File: config.mk
export PLATFORM = asap7
export DESIGN_NAME = wb_master_ctrl
export DESIGN_NICKNAME = d
export VERILOG_FILES = /design/src/rtl/wb_master_ctrl.sv
export SDC_FILE = /design/constraint.sdc
export NUM_CORES = 1
export LEC_CHECK = 0
export BUFFER_PORTS_ARGS = -buffer_cell BUFx4_ASAP7_75t_R
export CAP_MARGIN = 5
export CORE_MARGIN = 1
export CORE_UTILIZATION = 31
export CORNER = TC
export CTS_BUF_LIST = BUFx8_ASAP7_75t_R
export DETAILED_ROUTE_END_ITERATION = 12
export MAX_ROUTING_LAYER = M5
export SLEW_MARGIN = 10
export SYNTH_ARGS = -nofsm -noshare
export SYNTH_HDL_FRONTEND = slang
export SYNTH_SLANG_ARGS = --single-unit
File: constraint.sdc
# times in ps, capacitances in fF
create_clock -name clk -period 490 [get_ports clk]
set_input_delay 49 -clock clk [delete_from_list [all_inputs] [get_ports clk]]
set_output_delay 49 -clock clk [all_outputs]
set_load 1 [all_outputs]
File: src/rtl/wb_master_ctrl.sv
// Wishbone classic master for the core data port: one transaction at a time,
// with byte lanes, err termination and an optional access timeout.
module wb_master_ctrl #(
  parameter int ADDR_W  = 32,
  parameter int DATA_W  = 32,
  parameter int TIMEOUT = 255,
  localparam int SEL_W  = DATA_W / 8,
  localparam int CNT_W  = (TIMEOUT > 0) ? $clog2(TIMEOUT + 1) : 1
) (
  input  logic              clk,
  input  logic              rst_n,
  input  logic              d_read_en,
  input  logic              d_write_en,
  input  logic [ADDR_W-1:0] d_addr,
  input  logic [DATA_W-1:0] d_write_data,
  input  logic [SEL_W-1:0]  d_sel,
  output logic [DATA_W-1:0] d_data_out,
  output logic              done_o,
  output logic              err_o,
  output logic              busy_o,
  input  logic [DATA_W-1:0] wbm_dat_i,
  input  logic              wbm_ack_i,
  input  logic              wbm_err_i,
  output logic [DATA_W-1:0] wbm_dat_o,
  output logic [ADDR_W-1:0] wbm_adr_o,
  output logic [SEL_W-1:0]  wbm_sel_o,
  output logic              wbm_we_o,
  output logic              wbm_cyc_o,
  output logic              wbm_stb_o
);

  typedef enum logic {IDLE, WAIT} state_t;

  localparam logic [CNT_W-1:0] CNT_LAST = CNT_W'(TIMEOUT - 1);

  state_t           state, state_d;
  logic             rd_r, wr_r;
  logic             rd_start, wr_start;
  logic             launch, finish_ok, finish_err;
  logic [CNT_W-1:0] cnt;

  assign rd_start = d_read_en & ~rd_r;
  assign wr_start = d_write_en & ~wr_r;
  assign busy_o   = (state == WAIT);

  always_ff @(posedge clk or negedge rst_n) begin
    if (!rst_n) state <= IDLE;
    else        state <= state_d;
  end

  always_comb begin
    state_d    = state;
    launch     = 1'b0;
    finish_ok  = 1'b0;
    finish_err = 1'b0;
    case (state)
      IDLE: begin
        if (wr_start || rd_start) begin
          launch  = 1'b1;
          state_d = WAIT;
        end
      end
      WAIT: begin
        // err beats ack, and either beats a timeout expiring on the same edge
        if (wbm_err_i)                            finish_err = 1'b1;
        else if (wbm_ack_i)                       finish_ok  = 1'b1;
        else if (TIMEOUT != 0 && cnt == CNT_LAST) finish_err = 1'b1;
        if (finish_ok || finish_err) state_d = IDLE;
      end
      default: state_d = IDLE;
    endcase
  end

  always_ff @(posedge clk or negedge rst_n) begin
    if (!rst_n) begin
      rd_r       <= 1'b0;
      wr_r       <= 1'b0;
      cnt        <= '0;
      d_data_out <= '0;
      done_o     <= 1'b0;
      err_o      <= 1'b0;
      wbm_dat_o  <= '0;
      wbm_adr_o  <= '0;
      wbm_sel_o  <= '0;
      wbm_we_o   <= 1'b0;
      wbm_cyc_o  <= 1'b0;
      wbm_stb_o  <= 1'b0;
    end else begin
      rd_r   <= d_read_en;
      wr_r   <= d_write_en;
      done_o <= finish_ok | finish_err;
      err_o  <= finish_err;

      if (state == WAIT && !(finish_ok || finish_err)) cnt <= cnt + CNT_W'(1);
      else                                             cnt <= '0;

      // a simultaneous read edge is dropped: we follows the write edge
      if (launch) begin
        wbm_adr_o <= d_addr;
        wbm_sel_o <= d_sel;
        wbm_we_o  <= wr_start;
        wbm_cyc_o <= 1'b1;
        wbm_stb_o <= 1'b1;
        if (wr_start) wbm_dat_o <= d_write_data;
      end

      if (finish_ok || finish_err) begin
        wbm_cyc_o <= 1'b0;
        wbm_stb_o <= 1'b0;
        wbm_we_o  <= 1'b0;
      end

      if (finish_ok && !wbm_we_o) d_data_out <= wbm_dat_i;
    end
  end

endmodule
==> results of run 1 <==
-- routing by layer --
metal | routed length [um] | track usage | vias to the layer above
M5 | 160 | 0.04518 | 0
M7 | 0 | - | -
M1 | - | - | 2007
M3 | 772 | 0.1316 | 336
M2 | 638 | 0.1504 | 2785
M6 | 0 | - | 0
M4 | 128 | 0.02667 | 171
-- logic make-up (layout without fill, tap and decap cells) --
kind of cell              Yosys count  in the layout  share of synthesized area
and+or+nand+nor                   129            129                     0.1636
other                               1            115                  0.0006088
buffers and inverters             132            359                    0.09334
AOI/OAI and AO/OA                 106            106                     0.1313
DFF                               115            115                     0.6067
xor gates and xnor gates            2              2                   0.004464
-- power groups by stage --
stage	sequential, mW	clock, mW	combinational (mW)
6_report	0.345	0.255	0.303
5_1_grt	0.348	0.270	0.320
4_1_cts	0.345	0.260	0.307
3_5_place_dp	0.350	0	0.306
3_3_place_gp	0.349	0	0.306
2_1_floorplan	0.347	0	0.147
-- final cells by class --
class                      instances  share of cell area
tie                              115             0.04811
timing repair buffer             216              0.2104
sequential                       115              0.4170
clock buffer                      20             0.03347
clock inverter                    12            0.007391
tap                              112             0.03124
inverter                         111             0.04672
multi-input combinational        237              0.2057
-- worst reg2reg max path: stages, from the launching register on --
cell,delay (ps)
DFFASRHQNx1,88
AND3x4,56
INVx1,100
BUFx3,55
AO21x1,25
-- cell usage after synthesis (3+ instances only) --
master / n
DFFASRHQNx1: 115
INVx1: 109
AO21x1: 99
AND2x2: 97
BUFx2: 17
AND3x2: 5
OR2x2: 5
BUFx6f: 4
NAND2x1: 4
AND3x1: 3
AOI21x1: 3
NOR2x1: 3
OA21x2: 3
OR3x1: 3
-- repair_timing --
item                                    4_1_cts  5_1_grt
hold buffers                                  2        0
endpoints found under the setup margin        0        0
hold endpoints to repair                      2        0
-- state kept, by name, summed over array words and instances (netlist names) --
signal      flops
rd_r            1
done_o          1
wr_r            1
wbm_sel_o       4
wbm_stb_o       1
busy_o          1
wbm_adr_o      32
wbm_we_o        1
d_data_out     32
cnt             8
wbm_dat_o      32
err_o           1
-- final timing paths --
kind	from	endpoint	slack, ps	cells past startpoint
max in group asynchronous	rst_n	wbm_adr_o[3]	341	2
hold / removal	rst_n	wbm_adr_o[4]	9	1
min in group clk	d_sel[0]	wbm_sel_o[0]	15	2
hold reg to reg	wbm_stb_o	wbm_stb_o	60	1
setup reg to reg	busy_o	wbm_dat_o[23]	148	4
setup / recovery	busy_o	wbm_dat_o[23]	148	4
==> results by group, run 1 <==
Floorplan
  – Core area: 229.4 um^2
  – Die Y: 17.22 um
  – DIE WIDTH: 17.22 um
  – Cell Rows: 56
  – Die ar.: 296.7 um^2
  – IO Count: 212
  – Effective utilization at floorplan: 0.3132

Setup path
  – Critical path's slowest cell: INVx1
  – Worst Path Buf+Inv: 2
  – Max incr delay on CP: 89 ps
  – CP Launch Type: register
  – CP Capture Type: register
  – Crit path max fanout: 34
  – Delay-heaviest family, CP: buffers and inverters
  – Critical path required time: 532 ps
  – WS Path Type: reg2reg
  – Crit path arrival time: 383 ps
  – Ordered cell list for the critical path: AND3x4, INVx1, BUFx3, AO21x1

Layout
  – Diode count: 0
  – Non-filler cells, final: 938
  – Core Util, Final: 0.4557
  – Multi-input gate area: 21.51 um^2
  – Fraction of layout cells with a size suffix above 1: 0.4419
  – Register area: 43.59 um^2
  – Most frequent cells in the layout: 211 x BUFx4, 115 x DFFASRHQNx1, 115 x TIEHIx1, 111 x INVx1, 99 x AO21x1
  – Area delta synth->final: 45.52%
  – # fillers: 1250
  – Final instance area: 104.6 um^2
  – Nets: 919
  – Most common cell after layout, fill and taps aside: BUFx4

STA
  – Final setup violation count: 0
  – Max Slew Vio Count: 0
  – Highest Clock Rate: 2927 MHz
  – RSZ-0062 raised after global routing: no
  – Final number of hold-violating endpoints: 0
  – Final worst-path cycle share: 0.6972
  – Rel. slew slack: 0.2214
  – Layout Skew: 4.244 ps
  – Final worst path period need: 341.6 ps
  – Final worst slack: 148.4 ps
  – WHS: 8.982 ps
  – Setup total negative slack: 0 ps
  – Least-Margin Pin Slew: 249.2 ps

Synthesis
  – Post-synthesis sequential area ratio: 0.6067
  – FF+latch count, synth: 115
  – Synth unique cells: 24
  – Area of the mapped netlist: 71.85 um^2
  – Top post-synthesis cells by area: DFFASRHQNx1 61%, AO21x1 12%, AND2x2 12%, INVx1 6.6%, BUFx2 1.7%
  – Share of flip-flops with an asynchronous set or reset: 1.000
  – Most used flip-flop cell after synthesis: DFFASRHQNx1
  – Mapped Cells: 485
  – Syn Area/Cell: 0.1481 um^2
  – Synth top area share: 0.6067
  – Yosys top cell by area: DFFASRHQNx1
  – Ys Warns: 1

CTS
  – Root buf cell: BUFx8
  – TritonCTS Buffers: 17
  – CTS tree: built
  – Post_cts resized: 0
  – Clock buffer depth: 2
  – Clock sinks: 115
  – H-tree depth: 4
  – # Post-CTS Setup Buffers: 0
  – Worst-path clk slew: 14 ps
  – Skew-Pair Late Insertion Delay: 61 ps

Power and ir drop
  – Gate power share: 0.335
  – P_int: 0.6485 mW
  – Psw: 0.2541 mW
  – Post-route total power: 0.9027 mW
  – Clk network pwr share: 0.283
  – Leak: 78.74 nW
  – Sequential power share: 0.382
  – Power Density: 8634 nW/um^2
  – Worst IR Drop VDD: 0.002304 V
  – Sw frac: 0.2815

Placed design
  – Cells after DPL: 904
  – Pre-CTS setup slack: 156.4 ps
  – I/O Buffers: 211
  – GPL Wtd Cong: 0.5690
  – Dpl hpwl: 1.261 mm
  – Placed Area: 100.1 um^2

Min path
  – Min-Delay Path Class: in2async

Detailed routing
  – Via Count: 5299
  – Starting DRC count in detailed routing: 77
  – Drt pass-1 iters: 4
  – Wire per inst: 1.812 um
  – Vias per cell: 5.649
  – DRC: 0
  – Antenna-violating nets left: 0
  – Detailed Route WL: 1.700 mm

GRT
  – Largest net degree at the start of global routing: 83
  – Total global routing overflow: 0
  – First-pass GRT wire length: 2.676 mm
  – Vias in the first global route: 5103
  – GR Util All Layers: 0.09265

Run
  – Max Cap Violations: 0

Outcome
  – Status: complete, no violations
Note: power is estimated with default switching activity, not from simulation.
==> run 2: changes to the inputs <==
==> constraint.sdc (replaced) <==
# times in ps, capacitances in fF
create_clock -name clk -period 350 [get_ports clk]
set_input_delay 35 -clock clk [delete_from_list [all_inputs] [get_ports clk]]
set_output_delay 35 -clock clk [all_outputs]
set_load 1 [all_outputs]
==> run 2 against run 1 <==
  * Sequential power rose by 40%
  * Highest routed layer unchanged
  * Sequential share of layout area fell by 0.21 points
  * Critical path depth rose by 1
  * First-iteration DRC count rose by 5.2%
  * Worst hold slack got worse by 2.9 ps
  * Via count fell by 0.43%
  * Clock skew barely moved
  * Fmax rose by 23%
  * Register-to-register slack got worse by 76 ps
  * Routed wire length rose by 1.1%
  * Critical endpoint is now wbm_sel_o[2]
==> results by group, run 2 (synthesized netlist as in run 1, its figures left out) <==
Detailed routing
  – Via Count: 5276 (-0.43%)
  – Wire per inst: 1.817 um (+0.26%)
  – Starting DRC count in detailed routing: 81 (+5.2%)
  – Detailed Route WL: 1.719 mm (+1.1%)
  – M2 WL: 618 um (-3.1%)
  – WL M3: 818 um (+6.0%)
  – Drt pass-1 iters: 4 (unchanged)
  – Antenna-violating nets left: 0 (unchanged)
  – Vias per cell: 5.577 (-1.3%)
  – WL M4: 128 um (unchanged)
  – DRC: 0 (unchanged)
  – Top routing layer in use: M5

CTS
  – Post_cts resized: 0 (unchanged)
  – Root buf cell: BUFx8
  – Clock buffer depth: 2 (unchanged)
  – H-tree depth: 4 (unchanged)
  – # Post-CTS Setup Buffers: 0 (unchanged)
  – Skew-Pair Late Insertion Delay: 61 ps (about the same)
  – TritonCTS Buffers: 17 (unchanged)
  – Clock sinks: 115 (unchanged)
  – Worst-path clk slew: 14 ps (about the same)
  – CTS tree: built

Setup path
  – Critical path required time: 392 ps (-140 ps)
  – RR Startpoint: busy_o
  – Crit path arrival time: 319 ps (-64 ps)
  – R2R setup slack: 73 ps (-76 ps)
  – R2R cell count: 5 (+1)
  – CP Capture Point: wbm_sel_o[2]
  – CP Capture Type: register
  – CP Launch Type: register
  – FF-to-FF End: wbm_sel_o[2]
  – Crit. Startpoint: busy_o
  – Crit path max fanout: 38 (+12%)
  – WS Path Type: reg2reg

STA
  – Final number of hold-violating endpoints: 0 (unchanged)
  – RSZ-0062 raised after global routing: no
  – Final setup violation count: 0 (unchanged)
  – Setup total negative slack: 0 ps (unchanged)
  – Layout Skew: 4.213 ps (-0.03107 ps)
  – Final worst slack: 72.69 ps (-75.68 ps)
  – Final worst-path cycle share: 0.7923 (+0.09510)
  – Max Slew Vio Count: 0 (unchanged)
  – Final worst path period need: 277.3 ps (-64.32 ps)
  – Rel. slew slack: 0.4725 (+0.2511)
  – Least-Margin Pin Slew: 168.8 ps (-80.34 ps)
  – Highest Clock Rate: 3606 MHz (+23%)

Power and ir drop
  – Leak: 79.58 nW (+1.1%)
  – Power Density: 11890 nW/um^2 (+38%)
  – Worst IR Drop VDD: 0.003283 V (+42%)

Layout
  – Most frequent cells in the layout: 211 x BUFx4, 115 x DFFASRHQNx1, 115 x TIEHIx1, 112 x INVx1, 99 x AO21x1
  – Most common cell after layout, fill and taps aside: BUFx4
  – Area delta synth->final: 46.25%
  – Nets: 928 (+0.98%)
  – Biggest regs: d_data_out (32), wbm_adr_o (32), wbm_dat_o (32)
  – Fraction of layout cells with a size suffix above 1: 0.4460 (+0.004155)
  – Diode count: 0 (unchanged)

GRT
  – GR Util All Layers: 0.09299 (+0.0003399)
  – Largest net degree at the start of global routing: 58 (-30%)
  – Total global routing overflow: 0 (unchanged)
  – First-pass GRT wire length: 2.671 mm (-0.19%)
  – Vias in the first global route: 5055 (-0.94%)

Placed design
  – I/O Buffers: 211 (unchanged)
  – Pre-CTS setup slack: 72.57 ps (-83.81 ps)
  – GPL Wtd Cong: 0.5742 (+0.91%)
  – Dpl hpwl: 1.298 mm (+3.0%)

Min path
  – Min-Delay Path Class: in2async

Floorplan
  – IO Count: 212 (unchanged)
  – Cell Rows: 56 (unchanged)
  – Core area: 229.4 um^2 (unchanged)
  – DIE WIDTH: 17.22 um (unchanged)
  – Effective utilization at floorplan: 0.3132 (unchanged)
  – Die Y: 17.22 um (unchanged)
  – Die ar.: 296.7 um^2 (unchanged)

Run
  – Max Cap Violations: 0 (unchanged)

Outcome
  – Status: complete, no violations
==> run 2: cell types whose count changed in the layout (fill, tap and decap cells not counted), sizes merged <==
cell	delta
INV	+1
BUF	+7
==> run 2: area by class of cell <==
cell class              instances  area (um^2)
clock buffers                  18        3.149
clock inverters                13       0.8602
fillers                      1270        124.4
inverters                     111        4.884
multi-input cells             237        21.51
flip-flops and latches        115        43.59
well taps                     112        3.266
tie cells                     115        5.030
repair buffers                225        22.79
==> run 2: worst max-delay path, stage by stage, from the launching register on <==
cell	delay, ps
DFFASRHQNx1	86
AND3x1	40
OR2x2	24
BUFx3	50
AND2x2	35
AO21x1	16
==> run 2: routing by layer <==
| metal | vias to the layer above | global-route usage |
|---|---|---|
| M1 | 2024 | - |
| M7 | - | - |
| M2 | 2773 | 0.1445 |
| M4 | 173 | 0.02850 |
| M6 | 0 | - |
| M5 | 0 | 0.04207 |
| M3 | 306 | 0.1383 |
==> run 2: repair_timing <==
action / 4_1_cts / 5_1_grt
hold endpoints to repair: 16 / 2
setup endpoints to repair: 0 / 0
hold buffers: 4 / 2
==> run 2: through the flow <==
step           utilization  power [mW]  std cells  hold slack (ps)  area [um^2]
3_5_place_dp        0.4386      0.9195        909            48.82        100.6
4_1_cts             0.4574       1.263        944          0.08028        104.9
3_3_place_gp        0.4386      0.9176        909            49.07        100.6
2_1_floorplan            -      0.6907        599            13.84        76.84
5_1_grt             0.4580       1.296        946            6.042        105.1
6_report            0.4580       1.249        946            6.057        105.1
==> run 2: how the worst min path moves through the flow <==
stage          startpoint            to  slack [ps]  cells after the start
6_report            rst_n  wbm_adr_o[8]           6                      2
3_3_place_gp    d_read_en          rd_r          49                      1
2_1_floorplan       rst_n        busy_o          14                      0
5_1_grt             rst_n  wbm_adr_o[8]           6                      2
4_1_cts          d_sel[0]  wbm_sel_o[0]        0.08                      2
3_5_place_dp    d_read_en          rd_r          49                      1
==> run 2: power by group <==
part	total, mW	internal (mW)	switching [mW]
combinational	0.427	0.254	0.173
clock	0.340	0.185	0.155
sequential	0.482	0.453	0.0292
total	1.25	0.892	0.357
==> run 3: changes to the inputs <==
--- a/config.mk
+++ b/config.mk
@@ -5,6 +5,7 @@
 export SDC_FILE = /design/constraint.sdc
 export NUM_CORES = 1
 export LEC_CHECK = 0
+export ABC_AREA = 1
 export BUFFER_PORTS_ARGS = -buffer_cell BUFx4_ASAP7_75t_R
 export CAP_MARGIN = 5
 export CORE_MARGIN = 1
==> constraint.sdc (replaced) <==
# times in ps, capacitances in fF
create_clock -name clk -period 230 [get_ports clk]
set_input_delay 23 -clock clk [delete_from_list [all_inputs] [get_ports clk]]
set_output_delay 23 -clock clk [all_outputs]
set_load 1 [all_outputs]
==> run 3 against run 2 <==
  * Worst hold slack worse by 2.8 ps
  * Setup slack worse by 63 ps
  * Synthesized cell count is 2.7% higher
  * Count of clock-buffer cells in the layout is 2 higher
  * Highest routed layer unchanged
==> results by group, run 3 <==
Synthesis
  – XOR/XNOR share of the synthesized area: 0.01264 (+0.008177)
  – FF+latch count, synth: 115 (unchanged)
  – Commonest cells post-synth: 115 x DFFASRHQNx1, 107 x INVx1, 68 x AND3x1
  – Share of flip-flops with an asynchronous set or reset: 1.000 (unchanged)
  – Top post-synthesis cells by area: DFFASRHQNx1 57%, AO21x2 7.9%, AND3x1 7.8%, INVx1 6.1%, AO21x1 4.8%
  – Compound-Gate Fraction of Synth Area: 0.1381 (+0.006806)
  – Syn Area/Cell: 0.1529 um^2 (+3.2%)
  – Post-synthesis sequential area ratio: 0.5727 (-0.03405)
  – Most frequent cell after synthesis: DFFASRHQNx1
  – Most used flip-flop cell after synthesis: DFFASRHQNx1
  – Synth top area share: 0.5727 (-0.03405)
  – Mapped Cells: 498 (+2.7%)
  – Ys Warns: 1 (unchanged)
  – Yosys top cell by area: DFFASRHQNx1
  – Area of the mapped netlist: 76.12 um^2 (+5.9%)
  – Simple-Gate Fraction of Synth Area: 0.1628 (-0.0007511)
  – Adder-Cell Fraction of Synth Area: 0 (unchanged)
  – Synth unique cells: 28 (+17%)
  – Main combinational cell family by area after synthesis: simple AND/OR/NAND/NOR gates

STA
  – Final worst-path cycle share: 0.9586 (+0.1663)
  – Final setup violation count: 0 (unchanged)
  – Rel. slew slack: 0.5752 (+0.1028)
  – Final number of hold-violating endpoints: 0 (unchanged)
  – Least-Margin Pin Slew: 135.9 ps (-32.89 ps)
  – Max Slew Vio Count: 0 (unchanged)
  – Layout Skew: 3.668 ps (-0.5451 ps)
  – Final worst path period need: 220.5 ps (-56.83 ps)
  – Setup total negative slack: 0 ps (unchanged)
  – WHS: 3.223 ps (-2.834 ps)
  – RSZ-0062 raised after global routing: yes
  – Highest Clock Rate: 4536 MHz (+26%)

GRT
  – First-pass GRT wire length: 2.790 mm (+4.5%)
  – Largest net degree at the start of global routing: 38 (-34%)
  – GR Util All Layers: 0.09067 (-0.002320)
  – Total global routing overflow: 0 (unchanged)
  – Vias in the first global route: 5320 (+5.2%)

Layout
  – Most common cell after layout, fill and taps aside: BUFx4
  – Fraction of layout cells with a size suffix above 1: 0.4504 (+0.004397)
  – Register area: 43.59 um^2 (unchanged)
  – Multi-input gate area: 23.87 um^2 (+11%)
  – # fillers: 1237 (-2.6%)
  – Area delta synth->final: 49.40%
  – Biggest regs: d_data_out (32), wbm_adr_o (32), wbm_dat_o (32)
  – Diode count: 0 (unchanged)
  – Nets: 1002 (+8.0%)
  – Most frequent cells in the layout: 211 x BUFx4, 115 x DFFASRHQNx1, 115 x TIEHIx1, 108 x INVx1, 68 x AND3x1
  – Core Util, Final: 0.4735 (+0.01551)

Setup path
  – Max incr delay on CP: 73 ps (-13 ps)
  – RR Startpoint: cnt[0]
  – Worst Path Buf+Inv: 0 (-1)
  – FF-to-FF End: cnt[7]
  – Crit path arrival time: 262 ps (-57 ps)
  – Critical path required time: 272 ps (-120 ps)
  – CP Launch Type: register
  – Delay-heaviest family, CP: simple AND/OR/NAND/NOR gates
  – Ordered cell list for the critical path: NOR2x1, NAND3x1, NOR2x1, XOR2x2, NOR2x2
  – WS Path Type: reg2reg
  – R2R setup slack: 10 ps (-63 ps)
  – CP Capture Type: register
  – Crit path max fanout: 4 (-89%)
  – Critical path's slowest cell: DFFASRHQNx1
  – R2R cell count: 5 (unchanged)
  – Most frequent CP cell: NOR2x1

Detailed routing
  – Detailed Route WL: 1.787 mm (+4.0%)
  – WL M3: 723 um (-12%)
  – Antenna-violating nets left: 0 (unchanged)
  – Drt pass-1 iters: 3 (-1)
  – Starting DRC count in detailed routing: 107 (+32%)
  – Via Count: 5714 (+8.3%)
  – Vias per cell: 5.591 (+0.25%)
  – DRC: 0 (unchanged)
  – M2 WL: 774 um (+25%)
  – WL M4: 190 um (+48%)
  – Wire per inst: 1.749 um (-3.8%)

Floorplan
  – Cell Rows: 57 (+1.8%)
  – Die Y: 17.67 um (+2.6%)
  – Die ar.: 312.2 um^2 (+5.2%)
  – Effective utilization at floorplan: 0.3169 (+0.003777)
  – Core area: 240.2 um^2 (+4.7%)
  – IO Count: 212 (unchanged)
  – DIE WIDTH: 17.67 um (+2.6%)

CTS
  – Worst-path clk slew: 15 ps (about the same)
  – Root buf cell: BUFx8
  – CTS tree: built
  – H-tree depth: 4 (unchanged)
  – Clock sinks: 115 (unchanged)
  – Skew-Pair Late Insertion Delay: 61 ps (about the same)
  – Clock buffer depth: 2 (unchanged)
  – TritonCTS Buffers: 17 (unchanged)

Outcome
  – Status: complete, no violations

Power and ir drop
  – Worst IR Drop VDD: 0.005160 V (+57%)
  – Leak: 84.34 nW (+6.0%)
  – Power Density: 17800 nW/um^2 (+50%)
  – Post-route total power: 2.025 mW (+62%)

Min path
  – Worst hold path cell count: 3
  – Hold EP: wbm_adr_o[13]
  – Hold path start: d_addr[13]
  – Min-Delay Path Class: in2reg

Run
  – Max Cap Violations: 0 (unchanged)

Placed design
  – GPL Wtd Cong: 0.5725 (-0.30%)
  – I/O Buffers: 211 (unchanged)
  – Dpl hpwl: 1.318 mm (+1.5%)
==> run 3: cell types whose count changed in the layout (fill, tap and decap cells not counted), moves of 5 or more <==
cell    previous run  this run
BUFx3              6        14
BUFx2              6        55
AO21x2             0        59
BUFx6f             2        11
NOR2x1             3        38
NOR2x2             0         9
AND2x2            97         1
AND3x1             3        68
AO21x1            99        42
AND3x2             5         0
==> run 3: stage by stage <==
stage                     cells  worst slack, ps  cell area (um^2)
final                      1022            9.527             113.7
after global routing       1022          -0.9551             113.7
after CTS                  1006            3.729             112.5
after detailed placement    934            6.960             105.2
after global placement      934            9.692             105.2
after floorplan             612            8.435             81.11
==> run 3: cell type report <==
type / instances / share of cell area
tap: 114 / 0.02923
multi-input combinational: 243 / 0.2099
tie: 115 / 0.04423
clock buffer: 20 / 0.03077
clock inverter: 11 / 0.006538
timing repair buffer: 294 / 0.2526
inverter: 110 / 0.04346
sequential: 115 / 0.3833
==> run 3: worst register-to-register path: stages (launching register included) <==
cell and delay, ps:
DFFASRHQNx1 73, NOR2x1 32, NAND3x1 36, NOR2x1 17, XOR2x2 32, NOR2x2 11
==> run 3: power breakdown <==
| group | switching (mW) | internal, mW |
|---|---|---|
| registers | 0.0581 | 0.690 |
| logic | 0.292 | 0.443 |
| clock network | 0.233 | 0.307 |
==> run 3: what timing repair did <==
item,CTS,global route
setup endpoints to repair,1,40
setup buffers,1,1
resized for setup,2,4
hold endpoints to repair,64,15
hold buffers,40,15
==> run 3: cells by family after synthesis <==
family,after synthesis
AOI/OAI and AO/OA,107
xor gates and xnor gates,6
buffers and inverters,139
DFF,115
other,1
and+or+nand+nor,130
==> run 3: worst max path at each step <==
stage,startpoint,depth (start not counted),endpoint
floorplan,busy_o,6,d_data_out[0]
global placement,busy_o,6,wbm_dat_o[19]
detailed placement,busy_o,6,wbm_dat_o[18]
CTS,wr_r,5,wbm_adr_o[3]
global route,busy_o,6,wbm_dat_o[16]
finish,cnt[0],5,cnt[7]
==> run 3: per-layer routing <==
layer	track usage	vias to the layer above	share of wire
M4	0.03679	105	0.11
M2	0.1708	3030	0.43
M5	0.03128	0	0.055
M7	-	-	0
M1	-	2228	-
M6	-	0	0
M3	0.1108	351	0.40
